`config.mk`:
```
export PLATFORM = asap7
export DESIGN_NAME = pipeline_ctrl_flat
export DESIGN_NICKNAME = d
export VERILOG_FILES = /design/src/rtl/rv32i_types.sv /design/src/rtl/pipeline_ctrl_if.sv /design/src/rtl/sat_counter32.sv /design/src/rtl/pipeline_ctrl.sv /design/src/flat_wrapper.sv
export SDC_FILE = /design/constraint.sdc
export NUM_CORES = 1
export LEC_CHECK = 0
export BUFFER_PORTS_ARGS = -buffer_cell BUFx2_ASAP7_75t_R
export CORE_UTILIZATION = 51
export CORNER = TC
export CTS_BUF_LIST = BUFx4_ASAP7_75t_R BUFx8_ASAP7_75t_R BUFx16f_ASAP7_75t_R
export DETAILED_ROUTE_END_ITERATION = 6
export GPL_TIMING_DRIVEN = 0
export HOLD_SLACK_MARGIN = 2.0
export MAX_ROUTING_LAYER = M5
export PLACE_DENSITY = 0.79
export SYNTH_ARGS = -nofsm -noshare
export SYNTH_HDL_FRONTEND = slang
export SYNTH_SLANG_ARGS = --single-unit
```
`constraint.sdc`:
```
# times in ps, capacitances in fF
create_clock -name clk -period 591 [get_ports clk]
set_clock_uncertainty 20 [all_clocks]
set_input_delay 59.1 -clock clk [delete_from_list [all_inputs] [get_ports clk]]
set_output_delay 59.1 -clock clk [all_outputs]
set_load 2 [all_outputs]
```
`src/rtl/rv32i_types.sv`:
```
// rtl/rv32i_types.sv - shared RV32I types for the pipeline controller
package rv32i_types;

    typedef logic [4:0] rv32i_reg;

    typedef enum logic [1:0] {
        RUN      = 2'd0,
        MEM_WAIT = 2'd1,
        BUBBLE   = 2'd2
    } pipe_ctrl_state_t;

    // Pipeline-register enables and bubble flushes as one bundle
    typedef struct packed {
        logic load_pc;
        logic load_if_id;
        logic load_id_ex;
        logic load_ex_mem;
        logic load_mem_wb;
        logic flush_if_id;
        logic flush_id_ex;
    } pipe_ctl_t;

    localparam logic [31:0] CNT_MAX = 32'hFFFF_FFFF;

    // True when a source register is read and matches a nonzero load destination
    function automatic logic reg_hit(input logic uses, input rv32i_reg src, input rv32i_reg dst);
        return uses && (src == dst) && (dst != rv32i_reg'(0));
    endfunction

endpackage

```
`src/rtl/pipeline_ctrl_if.sv`:
```
// rtl/pipeline_ctrl_if.sv - memory status, hazard and pipeline-control bundle
interface pipeline_ctrl_if;
    import rv32i_types::*;

    logic     imem_read;
    logic     imem_resp;
    logic     dmem_read;
    logic     dmem_write;
    logic     dmem_resp;
    logic     ex_mem_read;
    rv32i_reg ex_rd;
    rv32i_reg id_rs1;
    rv32i_reg id_rs2;
    logic     id_uses_rs1;
    logic     id_uses_rs2;
    logic     br_taken;

    logic     load_pc;
    logic     load_if_id;
    logic     load_id_ex;
    logic     load_ex_mem;
    logic     load_mem_wb;
    logic     flush_if_id;
    logic     flush_id_ex;

    modport master (
        output imem_read, imem_resp, dmem_read, dmem_write, dmem_resp,
        output ex_mem_read, ex_rd, id_rs1, id_rs2, id_uses_rs1, id_uses_rs2, br_taken,
        input  load_pc, load_if_id, load_id_ex, load_ex_mem, load_mem_wb,
        input  flush_if_id, flush_id_ex
    );

    modport slave (
        input  imem_read, imem_resp, dmem_read, dmem_write, dmem_resp,
        input  ex_mem_read, ex_rd, id_rs1, id_rs2, id_uses_rs1, id_uses_rs2, br_taken,
        output load_pc, load_if_id, load_id_ex, load_ex_mem, load_mem_wb,
        output flush_if_id, flush_id_ex
    );

endinterface

```
`src/rtl/sat_counter32.sv`:
```
// rtl/sat_counter32.sv - 32-bit event counter with clear and saturation
module sat_counter32
    import rv32i_types::*;
(
    input  logic        clk,
    input  logic        rst,
    input  logic        en,
    input  logic        clr,
    output logic [31:0] cnt
);

    // Clear wins over increment; count sticks at all-ones
    always_ff @(posedge clk or negedge rst) begin
        if (!rst) begin
            cnt <= '0;
        end else if (clr) begin
            cnt <= '0;
        end else if (en && cnt != CNT_MAX) begin
            cnt <= cnt + 32'd1;
        end
    end

endmodule

```
`src/rtl/pipeline_ctrl.sv`:
```
// rtl/pipeline_ctrl.sv - five-stage pipeline stall/flush controller
module pipeline_ctrl
    import rv32i_types::*;
(
    input  logic              clk,
    input  logic              rst,
    pipeline_ctrl_if.slave    bus,
    input  logic              clr_cnt,
    output pipe_ctrl_state_t  state_out,
    output logic [31:0]       stall_cnt,
    output logic [31:0]       bubble_cnt,
    output logic [31:0]       flush_cnt
);

    logic             mem_stall;
    logic             load_use;
    logic             do_flush;
    logic             do_bubble;
    pipe_ctl_t        ctl;
    pipe_ctrl_state_t state;

    // A simultaneous imem and dmem wait is still one freeze
    assign mem_stall = (bus.imem_read & ~bus.imem_resp)
                     | ((bus.dmem_read | bus.dmem_write) & ~bus.dmem_resp);

    // Loads into x0 never create a hazard
    assign load_use = bus.ex_mem_read
                    & (reg_hit(bus.id_uses_rs1, bus.id_rs1, bus.ex_rd)
                     | reg_hit(bus.id_uses_rs2, bus.id_rs2, bus.ex_rd));

    assign do_flush  = ~mem_stall & bus.br_taken;
    assign do_bubble = ~mem_stall & ~bus.br_taken & load_use;

    // Enables and flushes are combinational; everything is held off during reset
    always_comb begin
        ctl = '0;
        if (rst && !mem_stall) begin
            ctl.load_id_ex  = 1'b1;
            ctl.load_ex_mem = 1'b1;
            ctl.load_mem_wb = 1'b1;
            if (bus.br_taken) begin
                ctl.load_pc     = 1'b1;
                ctl.load_if_id  = 1'b1;
                ctl.flush_if_id = 1'b1;
                ctl.flush_id_ex = 1'b1;
            end else if (load_use) begin
                ctl.flush_id_ex = 1'b1;
            end else begin
                ctl.load_pc    = 1'b1;
                ctl.load_if_id = 1'b1;
            end
        end
    end

    assign bus.load_pc     = ctl.load_pc;
    assign bus.load_if_id  = ctl.load_if_id;
    assign bus.load_id_ex  = ctl.load_id_ex;
    assign bus.load_ex_mem = ctl.load_ex_mem;
    assign bus.load_mem_wb = ctl.load_mem_wb;
    assign bus.flush_if_id = ctl.flush_if_id;
    assign bus.flush_id_ex = ctl.flush_id_ex;

    // State records which action the controller took on the last edge
    always_ff @(posedge clk or negedge rst) begin
        if (!rst) begin
            state <= RUN;
        end else if (mem_stall) begin
            state <= MEM_WAIT;
        end else if (do_bubble) begin
            state <= BUBBLE;
        end else begin
            state <= RUN;
        end
    end

    assign state_out = state;

    sat_counter32 u_stall_cnt (
        .clk (clk),
        .rst (rst),
        .en  (mem_stall),
        .clr (clr_cnt),
        .cnt (stall_cnt)
    );

    sat_counter32 u_bubble_cnt (
        .clk (clk),
        .rst (rst),
        .en  (do_bubble),
        .clr (clr_cnt),
        .cnt (bubble_cnt)
    );

    sat_counter32 u_flush_cnt (
        .clk (clk),
        .rst (rst),
        .en  (do_flush),
        .clr (clr_cnt),
        .cnt (flush_cnt)
    );

endmodule

```
`src/flat_wrapper.sv`:
```
// flat-port wrapper written by rule: the top's interface ports become plain ports
module pipeline_ctrl_flat import rv32i_types::*;
  (clk, rst, clr_cnt, state_out, stall_cnt, bubble_cnt, flush_cnt, bus_imem_read, bus_imem_resp, bus_dmem_read, bus_dmem_write, bus_dmem_resp, bus_ex_mem_read, bus_ex_rd, bus_id_rs1, bus_id_rs2, bus_id_uses_rs1, bus_id_uses_rs2, bus_br_taken, bus_load_pc, bus_load_if_id, bus_load_id_ex, bus_load_ex_mem, bus_load_mem_wb, bus_flush_if_id, bus_flush_id_ex);
  pipeline_ctrl_if bus_i ();
  input  logic clk;
  input  logic rst;
  input  logic clr_cnt;
  output pipe_ctrl_state_t state_out;
  output logic [31:0] stall_cnt;
  output logic [31:0] bubble_cnt;
  output logic [31:0] flush_cnt;
  input wire logic [$bits(bus_i.imem_read)-1:0] bus_imem_read;
  input wire logic [$bits(bus_i.imem_resp)-1:0] bus_imem_resp;
  input wire logic [$bits(bus_i.dmem_read)-1:0] bus_dmem_read;
  input wire logic [$bits(bus_i.dmem_write)-1:0] bus_dmem_write;
  input wire logic [$bits(bus_i.dmem_resp)-1:0] bus_dmem_resp;
  input wire logic [$bits(bus_i.ex_mem_read)-1:0] bus_ex_mem_read;
  input wire logic [$bits(bus_i.ex_rd)-1:0] bus_ex_rd;
  input wire logic [$bits(bus_i.id_rs1)-1:0] bus_id_rs1;
  input wire logic [$bits(bus_i.id_rs2)-1:0] bus_id_rs2;
  input wire logic [$bits(bus_i.id_uses_rs1)-1:0] bus_id_uses_rs1;
  input wire logic [$bits(bus_i.id_uses_rs2)-1:0] bus_id_uses_rs2;
  input wire logic [$bits(bus_i.br_taken)-1:0] bus_br_taken;
  output wire logic [$bits(bus_i.load_pc)-1:0] bus_load_pc;
  output wire logic [$bits(bus_i.load_if_id)-1:0] bus_load_if_id;
  output wire logic [$bits(bus_i.load_id_ex)-1:0] bus_load_id_ex;
  output wire logic [$bits(bus_i.load_ex_mem)-1:0] bus_load_ex_mem;
  output wire logic [$bits(bus_i.load_mem_wb)-1:0] bus_load_mem_wb;
  output wire logic [$bits(bus_i.flush_if_id)-1:0] bus_flush_if_id;
  output wire logic [$bits(bus_i.flush_id_ex)-1:0] bus_flush_id_ex;
  assign bus_i.imem_read = bus_imem_read;
  assign bus_i.imem_resp = bus_imem_resp;
  assign bus_i.dmem_read = bus_dmem_read;
  assign bus_i.dmem_write = bus_dmem_write;
  assign bus_i.dmem_resp = bus_dmem_resp;
  assign bus_i.ex_mem_read = bus_ex_mem_read;
  assign bus_i.ex_rd = bus_ex_rd;
  assign bus_i.id_rs1 = bus_id_rs1;
  assign bus_i.id_rs2 = bus_id_rs2;
  assign bus_i.id_uses_rs1 = bus_id_uses_rs1;
  assign bus_i.id_uses_rs2 = bus_id_uses_rs2;
  assign bus_i.br_taken = bus_br_taken;
  assign bus_load_pc = bus_i.load_pc;
  assign bus_load_if_id = bus_i.load_if_id;
  assign bus_load_id_ex = bus_i.load_id_ex;
  assign bus_load_ex_mem = bus_i.load_ex_mem;
  assign bus_load_mem_wb = bus_i.load_mem_wb;
  assign bus_flush_if_id = bus_i.flush_if_id;
  assign bus_flush_id_ex = bus_i.flush_id_ex;
  pipeline_ctrl u_core (.clk(clk), .rst(rst), .bus(bus_i), .clr_cnt(clr_cnt), .state_out(state_out), .stall_cnt(stall_cnt), .bubble_cnt(bubble_cnt), .flush_cnt(flush_cnt));
endmodule
```
# == Word-level counts from Yosys, hierarchy flattened ==
# Index checks and enable logic that the tools add are counted.
# totals
regBits,98
input_bits,27
output_inout_bits,105
elab_cells,52
# op_classes
n_addsub,3
n_eq_ne,5
n_mux,14
bitwise,13
reduce_logical,13
# op_table
cell,n
32-bit two-way mux,6
32-bit by 1-bit adder with 32-bit output (second input constant),3
32-bit inequality test (second input constant),3
5-bit equality test,2
1-bit logical AND,8
2-bit two-way mux,4
7-bit two-way mux,1
1-bit AND,6
2-bit nonzero test,3
5-bit nonzero test,1
1-bit NOT,4
1-bit two-way mux,3
1-bit OR,3
1-bit logical NOT,1

# == Longest topological paths before layout ==
# Gate-level depths: netlist of the first run.
# depth
ltp_word,9
ltp_mapped,9
depth_no_buf,7

# == Cells and area by module ==
# A second synthesis of the first run with hierarchy kept.
# unflattened
hier_cells,691
hier_area_um2,93.881
# modules_own_cells
module,n_inst,cells_each,area_per_inst_um2,seq_area_each_um2
sat_counter32,3,218,29.816,12.131
pipeline_ctrl,1,37,4.432,0.758

# == Worst setup path after synthesis of the first run ==
# OpenSTA, ideal clock, no wires.
# synth_path
path_type,register -> register
from,register u_core.u_bubble_cnt.cnt[0]
to,register u_core.u_bubble_cnt.cnt[27]
arrival_ps,335.5
t_required_ps,542.6
setup_slack_ps,207.1
stages_incl_launch_ff,10
period_less_slack_ps,383.9
cell_sequence,DFFASRHQNx1 > OR4x2 > OR4x1 > BUFx6f > OR3x1 > AND3x1 > BUFx6f > BUFx6f > AO21x1 > AOI21x1
# synth_between
elab_chain_cells,3
word_cells_on_any_way,6
cone_classes,add/sub: 1; eq/ne: 1; mux: 2; reduce/logical: 2
# synth_rtl
element,line_no,source
from (decl),sat_counter32.sv:9,output logic [31:0] cnt
from (signal assigned),sat_counter32.sv:19,cnt <= cnt + 32'd1;
32-bit by 1-bit adder with 32-bit output or 32-bit inequality test (tied branches),"sat_counter32.sv:19, sat_counter32.sv:18",
32-bit two-way mux or 1-bit logical AND (tied branches),sat_counter32.sv:18,end else if (en && cnt != CNT_MAX) begin
32-bit two-way mux or 2-bit nonzero test (tied branches),-,
# Parallel ways exist; a longest one is shown, timed or not. The select of a mux whose other input is x is not followed.
# A chain may end at the register's enable or synchronous reset.

# == Worst setup path after layout of the first run ==
# layout_path
from,register u_core.u_bubble_cnt.cnt[0]
to,register u_core.u_bubble_cnt.cnt[19]
# The elaborated chain is that of the path after synthesis.

==> out/results.tsv, run 1 <==
metric	value	unit
status	complete, no violations	
arrival	445	ps
wl_per_cell	2.06	microns
post-cts-setup-buffers	0	
period_minus_slack	414	ps
routed_wl	1940	microns
fin_setup_tns	0	ps
ir_drop	0.00132	V
hpwl	1490	microns
async_flop_share	100	%
hold_class	in -> reg	
power.share.clock	43.6	%
r2r_cells	9	
firstDrtPassIters	4	
grt_first_pass_wirelength	3110	microns
crit_chain	OR4x2, OR4x1, BUFx6f, OR3x1, AND3x1, BUFx6f, BUFx6f, NAND2x1, AND3x2	
end_kind	flop	
min_from	clr_cnt	
cts_buffers	9	
synth_common_cells	INVx1, DFFASRHQNx1, OR3x1	
die_x	14.9	microns
slew_viol_final	0	
ant_nets	0	
cp_slowest_cell	DFFASRHQNx1	
powerDensity	2450	nW/um^2
grt_pass1_vias	6330	
cp_max_fo	10	
grt_setup_unrepaired	false	
drive_above_1_share	34.5	%
ios	132	
critPathMostFrequentCell	BUFx6f	
synth_area	84.9	sq um
ctsRootBufferMaster	BUFx4	
critPathTopFamily	simple AND/OR/NAND/NOR gates	
vias	6791	
dieHeight	14.9	microns
fmax	2420	MHz
hold_viol_final	0	
path_clk_slew	32	ps
p_leak	79.8	nW
overflow	0	
yosysMostFrequentCell	INVx1	
min_path_cells	3	
track_usage	13.8	%
ys_ff_latch	98	
seqPwrFrac	42.1	%
num_antenna_cells	0	
core	163	sq um
vias_per_cell	7.20	
syn_area_per_cell	0.141	sq um
clk_latency	68	ps
worstPathRequired	622	ps
rr_endpoint	u_core.u_bubble_cnt.cnt[19]	
synth-main-ff-cell	DFFASRHQNx1	
start_util	52.1	%
p_comb_share	14.3	%
synth_cell_types	40	
nNetsFinal	871	
dr_wl_m3	991	microns
worst_path_largest_cell_delay	85	ps
wl_m2	676	microns
ys_top_cells_by_area	DFFASRHQNx1, INVx1, XNOR2x2	
dieArea	222	sq um
htree_levels	3	
max_slew_margin	61.8	%
cts_tree	built	
p_sw_share	39.2	%
post_dp_cell_area	102	sq um
yosysTopAreaCell	DFFASRHQNx1	
power.internal	0.000155	W
num_rows	47	
fin_crit_sh	70.0	%
clockBufferDepth	2	
holdPathEnd	u_core.u_flush_cnt.cnt[11]	
grt_max_degree	40	
drc_errors	0	
yosysSeqAreaShare	43.8	%
drv_cap	0	
drt_iter0_markers	171	
dr_wl_m4	192	microns
numPortBuffers	130	
syn_to_final_growth	22.9	%
setup_viol	0	
r2r-start	u_core.u_bubble_cnt.cnt[0]	
yosysWarnings	1	
clkSinkCount	98	
final_cell_area	104	sq um
critPathBufInv	3	
worstSetupPathType	reg -> reg	
r2r_slack	177	ps
cp-start-kind	flop	
tightest_slew	122	ps
syn_inst	601	
place.gp.congestion	0.659	
netSwitchingPower	0.000100	W
netlist.area_leader.share	43.8	%
power by group through the flow:
stage,combinational [W],sequential (W),clock [W]
after floorplan,0.0000224,0.000111,0
after global placement,0.0000341,0.000112,0
after detailed placement,0.0000360,0.000112,0
after CTS,0.0000364,0.000108,0.000112
after global routing,0.0000386,0.000108,0.000119
final,0.0000367,0.000108,0.000111
cell families after synthesis:
kind of cell           share of synthesized area, %
AO/OA/AOI/OAI                                  16.0
buffers and inverters                          8.12
XOR/XNOR                                       5.74
AND/OR/NAND/NOR                                26.4
flip-flops                                     43.8
other                                        0.0515
metal layers:
layer | global-route usage [%] | part of all wire [%]
M3 | 22.0 | 51
M7 | - | 0
M2 | 23.7 | 35
M5 | 3.69 | 4.3
M4 | 2.45 | 9.9
M6 | - | 0
worst max-delay path by stage:
stage,from,endpoint,slack (ps),cells past startpoint
floorplan,u_core.u_bubble_cnt.cnt[0],u_core.u_bubble_cnt.cnt[27],207,9
global placement,rst,bus_load_pc,136,5
detailed placement,u_core.u_bubble_cnt.cnt[0],u_core.u_bubble_cnt.cnt[0],183,9
CTS,u_core.u_bubble_cnt.cnt[0],u_core.u_bubble_cnt.cnt[19],181,9
global route,u_core.u_bubble_cnt.cnt[0],u_core.u_bubble_cnt.cnt[19],167,9
finish,u_core.u_bubble_cnt.cnt[0],u_core.u_bubble_cnt.cnt[19],177,9
worst min-delay path, delay by kind of cell:
family,cells,cell delay (ps)
AO/OA/AOI/OAI,2,31
buffers and inverters,1,26
final cells by class:
type | count | area (sq um)
Clock buffer | 9 | 0.919
Tie cell | 98 | 4.29
Inverter | 110 | 4.81
Sequential cell | 98 | 37.1
Clock inverter | 7 | 1.15
Fill cell | 854 | 58.8
Tap cell | 94 | 2.74
Buffer | 24 | 2.08
Timing Repair Buffer | 135 | 10.4
Multi-Input combinational cell | 368 | 40.8
cell usage in the layout, fill, tap and decap left out, types with 3 or more instances in the layout:
cell type	n
BUFx6f	4
BUFx2	149
OR5x1	30
INVx1	110
NOR3x1	7
AOI21x1	12
AND3x1	29
DFFASRHQNx1	98
OR3x1	39
AND2x2	26
AO21x1	21
AND4x1	6
XNOR2x1	4
AOI221x1	4
OA211x2	17
OA21x2	16
TIEHIx1	98
OAI21x1	23
AOI211x1	10
NOR2x1	14
BUFx4	9
OR2x2	19
OR4x1	28
BUFx3	4
AND3x2	3
NAND2x1	16
XNOR2x2	26
stage by stage:
step | setup WS (ps) | hold WS (ps) | std cells | power [W] | util (%)
after floorplan | 207 | 17.9 | 698 | 0.000134 | -
after global placement | 136 | 40.5 | 922 | 0.000146 | 62.1
final | 177 | 11.0 | 943 | 0.000256 | 64.0
after CTS | 181 | 9.36 | 943 | 0.000256 | 64.0
after detailed placement | 183 | 42.2 | 924 | 0.000148 | 62.6
after global routing | 167 | 6.89 | 943 | 0.000265 | 64.0
repair_timing:
action,in CTS,in global routing
resized for setup,0,0
hold endpoints to repair,28,0
hold buffers,3,0
sequential cells by signal, summed over array words and instances (netlist names):
signal                   cells
u_core.u_flush_cnt.cnt      32
u_core.state_out             2
u_core.u_bubble_cnt.cnt     32
u_core.u_stall_cnt.cnt      32
Power figures use the tool's default switching activity.
==> run 2, diff against run 1 <==
PLACE_DENSITY = 0.82   (was 0.79)
clock period = 360 ps   (was 591 ps; I/O delays follow)
==> out/results.tsv, run 2 (synthesis results as in run 1) <==
metric	value	unit	change
cts_buffers	9		unchanged
end_kind	flop		
crit_chain	OR5x1, OR5x1, BUFx6f, OR3x1, OR4x1, NAND2x1, AND3x2		
clk_latency	68	ps	about the same
dr_wl_m4	231	microns	+20%
max_slew_margin	63.2	%	+1.4 points
final_cell_mix	BUFx2, INVx1, DFFASRHQNx1, TIEHIx1, BUFx3		
core	163	sq um	unchanged
critPathMostFrequentCell	OR5x1		
grt_setup_unrepaired	true		
drive_above_1_share	41.1	%	+6.6 points
clkSinkCount	98		unchanged
cp_max_fo	7		-3
numPortBuffers	130		unchanged
wl_m2	688	microns	+1.8%
dieArea	222	sq um	unchanged
routed_wl	2020	microns	+3.8%
grt_max_degree	46		+15%
worstSetupPathType	reg -> reg		
vias	7137		+5.1%
tightest_slew	118	ps	-4.50 ps
reg.largest.list	u_core.u_bubble_cnt.cnt (32), u_core.u_flush_cnt.cnt (32), u_core.u_stall_cnt.cnt (32)		
r2r_slack	-16	ps	-194 ps
grt_first_pass_wirelength	3150	microns	+1.4%
p_leak	98.1	nW	+23%
clockBufferDepth	2		unchanged
overflow	0		unchanged
setup_ws	-16.5	ps	-194 ps
num_antenna_cells	0		unchanged
hold_viol_final	0		unchanged
fmax	2660	MHz	+9.9%
period_minus_slack	376	ps	-37.4 ps
place.gp.congestion	0.615		-6.6%
layout_commonest_cell	BUFx2		
worst_path_largest_cell_delay	67	ps	-17 ps
num_rows	47		unchanged
firstDrtPassIters	7		+3
powerDensity	3730	nW/um^2	+52%
die_x	14.9	microns	unchanged
holdWs	2.93	ps	-8.05 ps
violations	setup timing		
path_clk_slew	29	ps	-3 ps
fin_crit_sh	105	%	+35 points
wl_per_cell	1.97	microns	-4.5%
vias_per_cell	6.96		-3.3%
syn_to_final_growth	31.9	%	
hpwl	1420	microns	-4.7%
drt_iter0_markers	215		+26%
start_util	52.1	%	unchanged
track_usage	14.1	%	+0.27 points
ctsRootBufferMaster	BUFx4		
cp-start-kind	flop		
htree_levels	3		unchanged
cts_tree	built		
slew_viol_final	0		unchanged
dpl.cell_count	924		unchanged
hold_class	in -> reg		
ir_drop	0.00186	V	+41%
worstPathRequired	391	ps	-231 ps
ant_nets	0		unchanged
drv_cap	0		unchanged
instances_no_fill	1025		+8.7%
dieHeight	14.9	microns	unchanged
setup_viol	20		+20
grt_pass1_vias	6526		+3.1%
dr_wl_m3	1020	microns	+2.7%
status	complete, but fails checks		
drc_errors	0		unchanged
nNetsFinal	953		+9.4%
cp_slowest_cell	DFFASRHQNx1		
arrival	407	ps	-38 ps
ios	132		unchanged
==> run 2: cell count changes in the layout (fill, tap and decap cells not counted), sizes merged <==
cell,before,now
BUF,168,251
CKINVDC,2,0
INV,115,116
==> run 2: timing repair <==
action	CTS	global route
endpoints found under the setup margin	76	51
hold buffers	5	0
pin swaps	15	32
setup buffers	56	22
cloned	2	0
endpoints found under the hold margin	32	0
gates resized for setup	10	5
==> run 2: path summary, 6_finish.rpt <==
path                                              from  cells after the start                           to
setup / recovery             u_core.u_flush_cnt.cnt[2]                      7   u_core.u_flush_cnt.cnt[22]
hold / removal                           bus_imem_read                      3          u_core.state_out[0]
setup reg to reg             u_core.u_flush_cnt.cnt[2]                      7   u_core.u_flush_cnt.cnt[22]
hold reg to reg            u_core.u_bubble_cnt.cnt[18]                      1  u_core.u_bubble_cnt.cnt[18]
max in group asynchronous                          rst                      6    u_core.u_flush_cnt.cnt[5]
min in group asynchronous                          rst                      5  u_core.u_bubble_cnt.cnt[19]
==> run 2: critical path, delay by kind of cell, from the launching register on <==
family	cells	cell delay, ps
DFF	1	67
buffers and inverters	1	24
and+or+nand+nor	6	247
==> run 2: layout make-up <==
type / instances / area [sq um]
fill: 817 / 51.1
buffer: 24 / 2.35
tie: 98 / 4.29
timing repair buffer: 217 / 17.9
sequential: 98 / 37.1
clock buffer: 10 / 1.09
tap: 94 / 2.74
inverter: 110 / 4.84
clock inverter: 6 / 0.496
multi-input combinational: 368 / 41.1
==> run 2: stage by stage <==
step	power, W	cell area [sq um]	TNS (ps)	setup slack (ps)	utilization [%]
2_1_floorplan	0.000220	89.4	-137	-16.0	-
3_3_place_gp	0.000240	102	-1147	-46.1	62.3
3_5_place_dp	0.000243	102	-1079	-36.0	62.8
4_1_cts	0.000416	110	-75.7	-13.9	67.3
5_1_grt	0.000430	112	-267	-21.4	68.7
6_report	0.000418	112	-127	-16.5	68.7
==> run 2: power by group <==
group / switching, W / leakage [nW] / total [W] / internal (W)
combinational: 0.0000401 / 82.4 / 0.0000655 / 0.0000253
clock: 0.000114 / 1.88 / 0.000176 / 0.0000625
sequential: 0.000000743 / 13.8 / 0.000176 / 0.000175
==> run 2: metal layers <==
metal	vias up	part of all wire [%]	global-route usage, %
M3	586	50	22.4
M7	-	0	-
M2	3834	34	24.8
M1	2622	-	-
M6	0	0	-
M5	0	4.0	3.54
M4	95	11	2.10
==> run 3, diff against run 2 <==
CORE_UTILIZATION = 40   (was 51)
PLACE_DENSITY = 0.68   (was 0.82)
SKIP_CTS_REPAIR_TIMING = 1   (was default)
==> out/results.tsv, run 3 (synthesis results as in run 1) <==
metric	value	unit	change
wl_per_cell	1.94	microns	-1.3%
num_rows	53		+13%
grt_pass1_vias	5984		-8.3%
powerDensity	3620	nW/um^2	-3.0%
critPathMostFrequentCell	OR5x1		
critPathTopFamily	simple AND/OR/NAND/NOR gates		
busiest_layer	M2		
cts_buffers	9		unchanged
cp_slowest_cell	DFFASRHQNx1		
worst_path_largest_cell_delay	79	ps	+12 ps
holdWs	3.87	ps	+0.936 ps
rr_endpoint	u_core.u_flush_cnt.cnt[31]		
layout_commonest_cell	BUFx2		
post-route-util	54.5	%	-14 points
vias	6841		-4.1%
cts_tree	built		
dpl.cell_count	936		+1.3%
fmax	2580	MHz	-3.0%
ir_drop	0.00181	V	-2.8%
r2r-start	u_core.u_flush_cnt.cnt[1]		
r2r_slack	-28	ps	-12 ps
place.gp.congestion	0.603		-2.0%
tightest_slew	112	ps	-6.00 ps
drt_iter0_markers	144		-33%
end_kind	flop		
dieArea	274	sq um	+24%
critPathBufInv	1		unchanged
path_clk_slew	30	ps	about the same
drive_above_1_share	41.5	%	+0.40 points
reg.largest.list	u_core.u_bubble_cnt.cnt (32), u_core.u_flush_cnt.cnt (32), u_core.u_stall_cnt.cnt (32)		
firstDrtPassIters	4		-3
worstPathRequired	388	ps	-3 ps
ios	132		unchanged
numPortBuffers	130		unchanged
start_util	40.8	%	-11 points
status	complete, but fails checks		
crit_chain	OR5x1, OR5x1, BUFx6f, OR3x1, OR5x1, OA21x2, NOR2x2		
grt_use_m2	20.1	%	-4.7 points
track_usage	11.0	%	-3.1 points
dieHeight	16.6	microns	+11%
drc_errors	0		unchanged
cp-start-kind	flop		
clockBufferDepth	2		unchanged
n_fill_cell	1159		+42%
grt_setup_unrepaired	true		
grtUsagem4	1.46	%	-0.63 points
overflow	0		unchanged
p_leak	99.0	nW	+0.97%
setup_viol	46		+130%
final_cell_area	113	sq um	+1.1%
num_antenna_cells	0		unchanged
htree_levels	3		unchanged
worst-path-stages	7		unchanged
arrival	416	ps	+9 ps
ant_nets	0		unchanged
critPathCapture	u_core.u_flush_cnt.cnt[31]		
place_ws	-39.8	ps	-3.85 ps
worstSetupPathType	reg -> reg		
cp_max_fo	10		+3
routed_wl	2020	microns	+0.15%
grt_max_degree	45		-2.2%
hold_viol_final	0		unchanged
violations	setup timing		
final_cell_mix	BUFx2, INVx1, DFFASRHQNx1, TIEHIx1, BUFx3		
setup_ws	-28.2	ps	-11.7 ps
fin_crit_sh	108	%	+3.2 points
vias_per_cell	6.58		-5.5%
core	208	sq um	+27%
drv_cap	0		unchanged
r2r_cells	7		unchanged
post_dp_cell_area	103	sq um	+0.34%
die_x	16.6	microns	+11%
nNetsFinal	956		+0.31%
instances_no_fill	1040		+1.5%
slew_viol_final	0		unchanged
grt_first_pass_wirelength	3060	microns	-3.0%
max_slew_margin	65.1	%	+1.9 points
syn_to_final_growth	33.4	%	
grt_util_m3	17.1	%	-5.3 points
hold_class	in -> reg		
clk_latency	67	ps	about the same
ctsRootBufferMaster	BUFx4		
critPathLaunch	u_core.u_flush_cnt.cnt[1]		
clkSinkCount	98		unchanged
hpwl	1480	microns	+4.3%
period_minus_slack	388	ps	+11.7 ps
-- run 3: through the flow --
step / TNS [ps] / power [W]
after floorplan: -137 / 0.000220
after global placement: -1323 / 0.000240
after detailed placement: -1188 / 0.000244
after CTS: -1517 / 0.000406
after global routing: -914 / 0.000426
final: -548 / 0.000410
-- run 3: area by class of cell --
type	count	area, sq um	area share, %
Multi-Input combinational cell	368	41.5	36.7
Sequential cell	98	37.1	32.8
Timing Repair Buffer	220	18.4	16.2
Inverter	110	4.83	4.26
Tie cell	98	4.29	3.79
Tap cell	106	3.09	2.73
Buffer	24	2.35	2.07
Clock buffer	9	0.919	0.811
Clock inverter	7	0.729	0.644
-- run 3: routing by layer --
| metal | vias to the layer above | wire (microns) |
|---|---|---|
| M1 | 2624 | - |
| M2 | 3726 | 778 |
| M3 | 401 | 1000 |
| M4 | 90 | 166 |
| M5 | 0 | 71 |
| M6 | 0 | 0 |
| M7 | - | 0 |
-- run 3: worst min-delay path by stage --
| stage | from | depth (start not counted) | to |
|---|---|---|---|
| 2_1_floorplan | rst | 0 | u_core.state_out[0] |
| 3_3_place_gp | u_core.u_bubble_cnt.cnt[18] | 1 | u_core.u_bubble_cnt.cnt[18] |
| 3_5_place_dp | rst | 1 | u_core.u_bubble_cnt.cnt[19] |
| 4_1_cts | rst | 1 | u_core.u_bubble_cnt.cnt[19] |
| 5_1_grt | bus_imem_read | 3 | u_core.state_out[0] |
| 6_report | bus_imem_read | 3 | u_core.state_out[0] |
-- run 3: power by group --
group / internal, W / switching (W)
sequential: 0.000175 / 0.00000120
combinational: 0.0000267 / 0.0000404
clock: 0.0000532 / 0.000113
total: 0.000255 / 0.000155
-- run 3: tightest hold or removal path, cell delays in order --
cell	delay (ps)
BUFx2	18
AOI22x1	27
INVx1	22
